<file path="config.mk">
export PLATFORM = ihp-sg13g2
export DESIGN_NAME = chan_merge
export DESIGN_NICKNAME = d
export VERILOG_FILES = /design/src/rtl/chan_merge.sv
export SDC_FILE = /design/constraint.sdc
export NUM_CORES = 1
export LEC_CHECK = 0
export BUFFER_PORTS_ARGS = -buffer_cell sg13g2_buf_2
export CORE_AREA = 17 17 152 155
export CTS_BUF_LIST = sg13g2_buf_4
export DETAILED_ROUTE_END_ITERATION = 12
export DIE_AREA = 0 0 169 172
export HOLD_SLACK_MARGIN = 0.05
export PLACE_DENSITY = 0.88
export SLEW_MARGIN = 0
export SYNTH_ARGS = -nofsm -noshare
export SYNTH_HDL_FRONTEND = slang
export SYNTH_SLANG_ARGS = --single-unit
</file>
<file path="constraint.sdc">
create_clock -name clk_i -period 1.2 [get_ports clk_i]
set_input_delay 0.12 -clock clk_i [delete_from_list [all_inputs] [get_ports clk_i]]
set_output_delay 0.12 -clock clk_i [all_outputs]
set_load 0.05 [all_outputs]
</file>
<file path="src/rtl/chan_merge.sv">
// chan_merge: re-serialises paired channel-A/channel-B samples into a single
// interleaved stream A0,B0,A1,B1,... through a small pair FIFO.
// Optional build macro CHAN_MERGE_TAG_EN adds a registered chan_o output
// (0 = data_o carries an A sample, 1 = a B sample).
//
// Handshake: a pair is written when valid_i && ready_o; a sample leaves when
// valid_o && ready_i. data_o/valid_o are held stable while valid_o && !ready_i.
// ready_o depends on registered FIFO state only, never on ready_i.
module chan_merge #(
    parameter int DW         = 12,
    parameter int FIFO_DEPTH = 4
) (
    input  logic          clk_i,
    input  logic          rst_n,
    input  logic [DW-1:0] data_a_i,
    input  logic [DW-1:0] data_b_i,
    input  logic          valid_i,
    output logic          ready_o,
    output logic [DW-1:0] data_o,
    output logic          valid_o,
    input  logic          ready_i,
    output logic          overflow_o,
`ifdef CHAN_MERGE_TAG_EN
    output logic          chan_o,
`endif
    output logic          dbg_phase
);

    localparam int AW = $clog2(FIFO_DEPTH);

    typedef enum logic {
        PH_A = 1'b0,
        PH_B = 1'b1
    } phase_t;

    phase_t          phase;
    phase_t          phase_nxt;

    logic [DW-1:0]   mem_a [FIFO_DEPTH];
    logic [DW-1:0]   mem_b [FIFO_DEPTH];
    logic [AW:0]     wr_ptr;
    logic [AW:0]     rd_ptr;
    logic            full;
    logic            empty;
    logic            wr_en;
    logic            load;
    logic            pop;
    logic [DW-1:0]   head_a;
    logic [DW-1:0]   head_b;

    // Pointer-based full/empty: an extra MSB distinguishes full from empty.
    assign full    = (wr_ptr[AW] != rd_ptr[AW]) && (wr_ptr[AW-1:0] == rd_ptr[AW-1:0]);
    assign empty   = (wr_ptr == rd_ptr);
    assign ready_o = !full;
    assign wr_en   = valid_i && !full;
    assign head_a  = mem_a[rd_ptr[AW-1:0]];
    assign head_b  = mem_b[rd_ptr[AW-1:0]];

    // Output register may take a new word when it is empty or being consumed.
    assign load      = (!valid_o || ready_i) && !empty;
    assign dbg_phase = phase;

    // Pair storage; contents need no reset because pointers gate visibility.
    always_ff @(posedge clk_i) begin
        if (wr_en) begin
            mem_a[wr_ptr[AW-1:0]] <= data_a_i;
            mem_b[wr_ptr[AW-1:0]] <= data_b_i;
        end
    end

    // Write and read pointers; both may advance in the same cycle.
    always_ff @(posedge clk_i or negedge rst_n) begin
        if (!rst_n) begin
            wr_ptr <= '0;
            rd_ptr <= '0;
        end else begin
            if (wr_en) wr_ptr <= wr_ptr + (AW+1)'(1);
            if (pop)   rd_ptr <= rd_ptr + (AW+1)'(1);
        end
    end

    // Phase state register (which half of the head pair goes out next).
    always_ff @(posedge clk_i or negedge rst_n) begin
        if (!rst_n) phase <= PH_A;
        else        phase <= phase_nxt;
    end

    // Phase next-state: A leaves the entry in place, B releases it.
    always_comb begin
        phase_nxt = phase;
        pop       = 1'b0;
        case (phase)
            PH_A: if (load) phase_nxt = PH_B;
            PH_B: begin
                if (load) begin
                    phase_nxt = PH_A;
                    pop       = 1'b1;
                end
            end
            default: phase_nxt = PH_A;
        endcase
    end

    // Registered output word; drops valid once consumed with nothing to refill.
    always_ff @(posedge clk_i or negedge rst_n) begin
        if (!rst_n) begin
            data_o  <= '0;
            valid_o <= 1'b0;
        end else if (load) begin
            data_o  <= (phase == PH_A) ? head_a : head_b;
            valid_o <= 1'b1;
        end else if (ready_i) begin
            valid_o <= 1'b0;
        end
    end

`ifdef CHAN_MERGE_TAG_EN
    // Channel tag follows data_o: 0 for A, 1 for B.
    always_ff @(posedge clk_i or negedge rst_n) begin
        if (!rst_n)    chan_o <= 1'b0;
        else if (load) chan_o <= (phase == PH_B);
    end
`endif

    // Sticky overflow: a pair offered while full is dropped and flagged.
    always_ff @(posedge clk_i or negedge rst_n) begin
        if (!rst_n)                overflow_o <= 1'b0;
        else if (valid_i && full)  overflow_o <= 1'b1;
    end

endmodule

</file>
==> results of run 1 <==
## metal layers
layer / wire [um] / vias to the layer above
Metal5: 0 / -
Metal2: 9530 / 1489
Metal4: 530 / 0
Metal1: - / 1697
Metal3: 6540 / 73
## worst min path at each step
stage | from | endpoint | slack, ns | cells past startpoint
final | rd_ptr[2] | rd_ptr[2] | 0.31 | 1
after global placement | overflow_o | overflow_o | 0.30 | 1
after detailed placement | overflow_o | overflow_o | 0.30 | 1
after CTS | data_b_i[0] | mem_b[3][0] | 0.30 | 3
after global routing | data_a_i[4] | mem_a[2][4] | 0.29 | 3
after floorplan | rst_n | data_o[0] | 0.22 | 0
## metrics by stage
stage | instance area (um2) | hold WS [ns]
final | 12200 | 0.311
after global routing | 12200 | 0.286
after CTS | 12100 | 0.302
after detailed placement | 10700 | 0.298
after global placement | 10700 | 0.297
after floorplan | 10300 | 0.217
## logic make-up after synthesis
kind of cell	share of synthesized area, %
flops	59.9
buf+inv	4.12
mux	32.3
xor+xnor	1.52
other cells	0.0759
simple gates	1.84
compound gates	0.228
## critical path, stage by stage (launching register included)
cell and delay (ns):
sg13g2_dfrbpq_2 0.19, sg13g2_xor2_1 0.15, sg13g2_nor3_2 0.08, sg13g2_buf_2 0.12, sg13g2_nor3_2 0.15, sg13g2_buf_2 0.15, sg13g2_buf_8 0.10, sg13g2_mux2_1 0.17
## registers in the layout, summed over array words and instances, names as in the netlist
name and cells:
overflow_o 1, mem_b 48, mem_a 48, valid_o 1
wr_ptr 3, data_o 12, rd_ptr 3, dbg_phase 1
## synthesized netlist by cell type
library cell,number,share of area (%)
sg13g2_tiehi,1,0.076
sg13g2_inv_1,4,0.23
sg13g2_nor3_1,4,0.38
sg13g2_buf_1,4,0.30
sg13g2_nor2b_1,1,0.095
sg13g2_nand2_1,2,0.15
sg13g2_dfrbpq_1,117,60
sg13g2_buf_16,1,0.47
sg13g2_nor3_2,2,0.34
sg13g2_xnor2_1,2,0.30
sg13g2_a21o_1,1,0.13
sg13g2_nor4_1,2,0.23
sg13g2_xor2_1,8,1.2
sg13g2_mux2_1,120,23
sg13g2_nand3_1,2,0.19
sg13g2_mux4_1,24,9.6
sg13g2_o21ai_1,1,0.095
sg13g2_buf_4,4,0.61
sg13g2_nor2_1,2,0.15
sg13g2_nor2_2,1,0.11
sg13g2_nand2b_1,2,0.19
sg13g2_buf_2,3,0.28
sg13g2_buf_8,9,2.2
## what timing repair did
| action | 4_1_cts | 5_1_grt |
|---|---|---|
| pin swaps | 2 | 5 |
| hold buffers | 27 | 0 |
| setup buffers | 8 | 3 |
| cloned | 0 | 0 |
| resized for setup | 14 | 11 |
| endpoints found under the setup margin | 71 | 109 |
| endpoints found under the hold margin | 103 | 0 |
## final cells by class
type / count / area share [%]
clock buffers: 49 / 5.84
clock inverters: 11 / 0.491
inverters: 4 / 0.194
multi-input cells: 174 / 28.5
flip-flops and latches: 117 / 47.1
tie cells: 96 / 5.72
repair buffers: 121 / 12.2
## power breakdown
part | total (mW) | switching, mW | internal [mW]
clock network | 2.60 | 1.09 | 1.51
registers | 8.81 | 0.739 | 8.07
logic | 5.94 | 2.38 | 3.56
total | 17.3 | 4.20 | 13.1
==> out/results.ini, run 1 <==
[status]
status=complete, but fails checks
violated_checks=max-fanout violations, negative setup slack

[place]
post-place-cells=474
preCtsSetupSlack_ns=-0.0824
io_buffer_count=43
dp_hpwl_mm=11.5
routabilityCongestion=0.492

[worst_setup_path]
critical_path.max_fanout=8
worstSetupPathType=reg -> reg
worst-endpoint-arrival_ns=1.50
startpoint_type=flop
worstPathRequired_ns=1.46
timing.rr.end=mem_b[1][4]
reg2reg_depth=7
worst_setup_path_endpoint=mem_b[1][4]
worst_setup_path_end_kind=flop
crit-reg2reg-launch=wr_ptr[1]
r2r_setup_slack_ns=-0.04
critPathLaunch=wr_ptr[1]

[cts]
clock_sink_count=117
clkTransAtPathRegs_ns=0.04
clkLatencyLatePin_ns=0.39
inserted_clock_buffers=49
root_buffer=sg13g2_buf_4
cts_tree=built
htree_num_levels=5
max-clock-path-buffers=3

[grt]
initial_antenna_violation_count=0
layer_carrying_the_most_global_route_usage=Metal2
groute.layer.metal2.usage_pct=22.1
grt_first_pass_wirelength_mm=25.8
globalRoutemetal3Util_pct=11.4
globalRouteTotalUtil_pct=8.09
grt_overflow_total=0
grt_start_max_net_pins=17
first_global_vias=3604
globalRoutemetal4Util_pct=0.241

[run]
max_cap_viol_count=0

[sta]
number_of_slew_limit_violations_in_the_final_report=0
rsz_0062_raised_after_global_routing=yes
fin_ws_ns=-0.0421
worst_slew_pin_slew_ns=0.248
tcrit_tclk_final_pct=104
setup_viol=37
max_freq_mhz=805
report.final.hold_viol_count=0
finalWorstPathRequiredPeriod_ns=1.24
relSlewSlack_pct=90.1
drv_fanout=1
finClkSkew_ns=0.0168
totalNegativeSetupSlack_ns=-0.701

[finish]
final_common_cell=sg13g2_mux2_1
multi_input_area_um2=3470
layout-area-overhead-vs-synth_pct=27.4
stdcell_count=572
layout.area.seq_um2=5740
final_cell_mix=120 x sg13g2_mux2_1, 112 x sg13g2_dfrbpq_1, 96 x sg13g2_tiehi
fin_nets=591
antenna_diode_instance_count=0
final_util_pct=66.6
layout-drive-gt1-share_pct=23.8
num-fill-cells=771

[drt]
routed-via-count=3259
wire_per_inst_um=29.0
detailedRoute.firstPassIterationCount=4
drt-total-wl_mm=16.6
antenna_left=0
detailedRoute.firstIterationViolations=147
remaining_drc_errors=0
viasPerCell=5.70

[floorplan]
die_h_um=172
design.portCount=44
tapcells_inserted=0
die_w_um=169
die-area_um2=29100
initial_core_util_pct=52.3
fp-row-count=36
core_area_um2=18300

[synth]
postSynthRegisterBits=117
netlist_instances=317
synthesis.area_per_instance_um2=30.2
syn-cell-area_um2=9570
synth-seq-area-share_pct=59.9
ys_warn_count=1
netlist-cell-type-count=23

[pwr]
leakagePower_nw=485
power_density_nw_per_um2=1420
vdd_drop_max_mv=10.3
p_total_mw=17.3

[worst_hold_path]
class_of_the_most_critical_hold_timing_path=reg -> reg

Power figures use the tool's default switching activity.
==> run 2: changes to the inputs <==
- PLACE_DENSITY: 0.88 -> 0.78
==> out/results.ini, run 2 (synthesis results as in run 1) <==
[status]
status=complete, but fails checks
violated_checks=max-fanout violations, negative setup slack

[drt]
antenna_left=0  ; unchanged
viasPerCell=5.53  ; -3.0%
remaining_drc_errors=0  ; unchanged
wire_per_inst_um=27.2  ; -6.2%
drt-total-wl_mm=15.6  ; -5.9%
routed-via-count=3173  ; -2.6%
detailedRoute.firstPassIterationCount=4  ; unchanged
detailedRoute.firstIterationViolations=110  ; -25%

[floorplan]
die_w_um=169  ; unchanged
die_h_um=172  ; unchanged
design.portCount=44  ; unchanged
core_area_um2=18300  ; unchanged
fp-row-count=36  ; unchanged
initial_core_util_pct=52.3  ; unchanged
tapcells_inserted=0  ; unchanged
die-area_um2=29100  ; unchanged

[sta]
setup_viol=29  ; -22%
number_of_slew_limit_violations_in_the_final_report=0  ; unchanged
finClkSkew_ns=0.0128  ; -0.00406 ns
rsz_0062_raised_after_global_routing=yes
finalWorstPathRequiredPeriod_ns=1.26  ; +0.0146 ns
tcrit_tclk_final_pct=105  ; +1.2 points
worst_slew_pin_slew_ns=0.236  ; -0.0128 ns
max_freq_mhz=796  ; -1.2%
relSlewSlack_pct=90.6  ; +0.51 points
drv_fanout=1  ; unchanged
fin_ws_ns=-0.0567  ; -0.0146 ns
report.final.hold_viol_count=0  ; unchanged

[grt]
grt_first_pass_wirelength_mm=24.2  ; -6.0%
first_global_vias=3564  ; -1.1%
grt_overflow_total=0  ; unchanged
grt_start_max_net_pins=17  ; unchanged
globalRouteTotalUtil_pct=7.55  ; -0.53 points
initial_antenna_violation_count=0  ; unchanged

[cts]
cts_tree=built
clock_sink_count=117  ; unchanged
clkTransAtPathRegs_ns=0.03  ; about the same
inserted_clock_buffers=49  ; unchanged
htree_num_levels=5  ; unchanged
max-clock-path-buffers=3  ; unchanged
root_buffer=sg13g2_buf_4
clkLatencyLatePin_ns=0.39  ; about the same

[finish]
layout-area-overhead-vs-synth_pct=28.8
final_cell_mix=120 x sg13g2_mux2_1, 114 x sg13g2_dfrbpq_1, 96 x sg13g2_tiehi
final_util_pct=67.4  ; +0.73 points
final_common_cell=sg13g2_mux2_1
layout-drive-gt1-share_pct=24.0  ; +0.27 points
fin_nets=593  ; +0.34%
antenna_diode_instance_count=0  ; unchanged
finish.instance_area_um2=12300  ; +1.1%

[pwr]
power_density_nw_per_um2=1420  ; -0.56%
vdd_drop_max_mv=14.6  ; +41%
leakagePower_nw=481  ; -0.78%

[worst_setup_path]
worst-endpoint-arrival_ns=1.14  ; -0.36 ns
r2r_setup_slack_ns=-0.04  ; about the same
critical_path.max_fanout=4  ; -4
crit-reg2reg-launch=rd_ptr[0]
cpPeakStageDelay_ns=0.20  ; about the same
critPathLaunch=rd_ptr[0]
startpoint_type=flop
worst_path_max_delay_cell=sg13g2_dfrbpq_1
worstSetupPathType=reg -> out
path_cells=xor2_1 -> nor3_2 -> buf_2 -> inv_2 -> buf_8
worst_setup_path_end_kind=output port
worstPathRequired_ns=1.08  ; -0.38 ns

[worst_hold_path]
class_of_the_most_critical_hold_timing_path=reg -> reg
beginning_of_the_worst_hold_path=overflow_o

[place]
dp_hpwl_mm=11.1  ; -3.6%
io_buffer_count=43  ; unchanged
routabilityCongestion=0.464  ; -5.7%
detailed_place.area_um2=10800  ; +0.27%

[run]
max_cap_viol_count=0  ; unchanged

[run 2: cell count changes in the layout (fill, tap and decap cells not counted), sizes merged]
cell	previous run	this run
buf	143	145
[run 2: per-layer routing]
layer | wire, um | track usage [%]
Metal5 | 0 | 0
Metal4 | 63 | 0
Metal3 | 6550 | 11.2
Metal2 | 9010 | 20.1
[run 2: power by group]
| part | total, mW | internal, mW | switching (mW) |
|---|---|---|---|
| combinational | 6.07 | 3.71 | 2.36 |
| sequential | 8.77 | 8.06 | 0.704 |
| clock | 2.60 | 1.51 | 1.09 |
[run 2: worst paths after layout]
check,to,cells after the start
max in group asynchronous,overflow_o,3
min reg2reg,overflow_o,1
min,overflow_o,1
max,ready_o,5
max reg2reg,mem_a[0][3],7
min in group asynchronous,data_o[3],2
[run 2: worst max-delay path: cells and delay by family, from the launching register on]
family	cells	cell delay, ns
buf+inv	3	0.26
xor+xnor	1	0.13
simple gates	1	0.17
flops	1	0.20
[run 2: timing repair]
item	in CTS	in global routing
endpoints found under the setup margin	63	104
hold buffers	27	0
gates cloned	0	0
gates resized for setup	8	29
setup buffers	4	8
pin swaps	2	5
hold endpoints to repair	105	0
[run 2: stage by stage]
| step | instances | worst slack (ns) | setup TNS [ns] | hold WS, ns | total power [mW] |
|---|---|---|---|---|---|
| floorplan | 412 | 0.0211 | 0 | 0.217 | 13.1 |
| global placement | 476 | -0.0121 | -0.0270 | 0.275 | 14.2 |
| detailed placement | 476 | -0.0525 | -0.997 | 0.282 | 14.4 |
| CTS | 567 | -0.0257 | -0.291 | 0.291 | 17.1 |
| global route | 574 | -0.156 | -6.36 | 0.284 | 18.2 |
| finish | 574 | -0.0567 | -0.760 | 0.284 | 17.4 |
[run 2: area by class of cell]
| cell class | instances | area (um2) |
|---|---|---|
| clock buffers | 49 | 711 |
| clock inverters | 11 | 59.9 |
| fillers | 754 | 5970 |
| inverters | 4 | 23.6 |
| multi-input cells | 174 | 3470 |
| flip-flops and latches | 117 | 5740 |
| tie cells | 96 | 697 |
| repair buffers | 123 | 1620 |
==> run 3: changes to the inputs <==
- REMOVE_ABC_BUFFERS: default -> 1
==> out/results.ini, run 3 (synthesis results as in run 1) <==
[place]
io_buffer_count=43  ; unchanged
dp_hpwl_mm=10.7  ; -3.7%
routabilityCongestion=0.456  ; -1.7%
detailed_place.area_um2=10800  ; +0.15%
preCtsSetupSlack_ns=-0.0337  ; +0.0188 ns

[cts]
clock_sink_count=117  ; unchanged
clkTransAtPathRegs_ns=0.04  ; about the same
root_buffer=sg13g2_buf_4
cts_tree=built
htree_num_levels=5  ; unchanged
max-clock-path-buffers=3  ; unchanged
inserted_clock_buffers=49  ; unchanged
clkLatencyLatePin_ns=0.38  ; about the same

[drt]
top_layer_used=Metal5
antenna_left=0  ; unchanged
viasPerCell=5.50  ; -0.57%
remaining_drc_errors=0  ; unchanged
route.metal3.wl_mm=6.59  ; +0.70%
wl_metal4_um=96  ; +52%
detailedRoute.firstIterationViolations=126  ; +15%
metal2Wirelength_mm=9.00  ; -0.16%
detailedRoute.firstPassIterationCount=5  ; +1
drt-total-wl_mm=15.7  ; +0.47%
routed-via-count=3166  ; -0.22%
wire_per_inst_um=27.2  ; +0.12%

[grt]
initial_antenna_violation_count=0  ; unchanged
grt_overflow_total=0  ; unchanged
first_global_vias=3608  ; +1.2%
grt_start_max_net_pins=17  ; unchanged
grt_first_pass_wirelength_mm=24.7  ; +2.1%
globalRouteTotalUtil_pct=7.68  ; +0.13 points

[finish]
layout-drive-gt1-share_pct=23.4  ; -0.60 points
final_common_cell=sg13g2_mux2_1
layout-area-overhead-vs-synth_pct=28.7  ; about the same
num-fill-cells=769  ; +2.0%
layout.area.seq_um2=5730  ; about the same
antenna_diode_instance_count=0  ; unchanged
finish.instance_area_um2=12300  ; about the same
multi_input_area_um2=3470  ; +0.10%
final_util_pct=67.3  ; about the same
final_cell_mix=120 x sg13g2_mux2_1, 116 x sg13g2_dfrbpq_1, 96 x sg13g2_tiehi
fin_nets=595  ; +0.34%

[worst_setup_path]
cpPeakStageDelay_ns=0.20  ; about the same
worstPathRequired_ns=1.46  ; +0.38 ns
timing.rr.end=mem_b[0][1]
worst_path_max_delay_cell=sg13g2_dfrbpq_2
r2r_setup_slack_ns=-0.03  ; about the same
worst_path_most_repeated_cell=sg13g2_buf_8
reg2reg_depth=7  ; unchanged
worst-endpoint-arrival_ns=1.49  ; +0.35 ns
worst_setup_path_end_kind=flop
path_cells=xor2_1 -> nor3_2 -> buf_8 -> nor4_2 -> buf_8 -> buf_16 -> mux2_1
critical_path.max_fanout=8  ; +4
startpoint_type=flop
worstSetupPathType=reg -> reg
crit-reg2reg-launch=rd_ptr[0]

[worst_hold_path]
timing.hold.worst_endpoint=overflow_o
beginning_of_the_worst_hold_path=overflow_o
min_path_cells=1  ; unchanged
class_of_the_most_critical_hold_timing_path=reg -> reg

[sta]
number_of_slew_limit_violations_in_the_final_report=0  ; unchanged
rsz_0062_raised_after_global_routing=yes
tcrit_tclk_final_pct=102  ; -2.3 points
drv_fanout=1  ; unchanged
max_freq_mhz=814  ; +2.3%
finalWorstPathRequiredPeriod_ns=1.23  ; -0.0280 ns
setup_viol=19  ; -34%
report.final.hold_viol_count=0  ; unchanged
worst_slew_pin_slew_ns=0.238  ; +0.00208 ns
relSlewSlack_pct=90.5  ; about the same
fin_ws_ns=-0.0286  ; +0.0280 ns
finClkSkew_ns=0.0138  ; +0.00100 ns

[pwr]
power_density_nw_per_um2=1410  ; -0.17%
vdd_drop_max_mv=9.35  ; -36%
p_total_mw=17.4  ; -0.21%
leakagePower_nw=479  ; -0.55%

[floorplan]
die_h_um=172  ; unchanged
fp-row-count=36  ; unchanged
tapcells_inserted=0  ; unchanged
die_w_um=169  ; unchanged
die-area_um2=29100  ; unchanged
initial_core_util_pct=52.3  ; unchanged
design.portCount=44  ; unchanged
core_area_um2=18300  ; unchanged

[run]
max_cap_viol_count=0  ; unchanged

[status]
status=complete, but fails checks
violated_checks=max-fanout violations, negative setup slack

==> run 3: how the worst max path moves through the flow <==
stage | from | to | cells past startpoint
after CTS | rd_ptr[1] | ready_o | 5
after floorplan | rd_ptr[0] | mem_a[0][0] | 4
final | rd_ptr[0] | mem_b[0][1] | 7
after global placement | rd_ptr[1] | mem_b[0][1] | 6
after detailed placement | rd_ptr[0] | mem_a[0][0] | 6
after global routing | rd_ptr[0] | ready_o | 5
==> run 3: repair_timing <==
action | CTS | global route
pin swaps | 2 | 2
setup buffers | 3 | 8
hold buffers | 27 | 0
endpoints found under the hold margin | 103 | 0
endpoints found under the setup margin | 70 | 71
gates resized for setup | 15 | 17
==> run 3: per-stage QoR <==
stage	setup TNS [ns]	instances	hold WS, ns
2_1_floorplan	-204.42	391	0.217
3_3_place_gp	0	478	0.273
3_5_place_dp	-0.234	478	0.279
4_1_cts	-0.0275	568	0.290
5_1_grt	-2.02	576	0.298
6_report	-0.429	576	0.286
==> run 3: critical path: cells and delay by family, from the launching register on <==
| family | cells | cell delay [ns] |
|---|---|---|
| xor gates and xnor gates | 1 | 0.14 |
| and+or+nand+nor | 2 | 0.27 |
| buffers and inverters | 3 | 0.34 |
| DFF | 1 | 0.20 |
| muxes | 1 | 0.15 |
==> run 3: power by group <==
group	internal [mW]	switching, mW	total, mW
Sequential	8.06	0.709	8.76
Combinational	3.72	2.29	6.01
Clock	1.51	1.12	2.63
Total	13.3	4.12	17.4
==> run 3: area by class of cell <==
type                    count  area share [%]
flip-flops and latches    117            46.6
multi-input cells         174            28.2
repair buffers            125            13.1
clock buffers              49            5.77
tie cells                  96            5.66
clock inverters            11           0.486
inverters                   4           0.192
==> run 3: routing by layer <==
layer   vias to the layer above  GRT usage, %
Metal4                        2             0
Metal3                       27          11.8
Metal2                     1436          20.0
Metal5                        -             0
Metal1                     1701             -
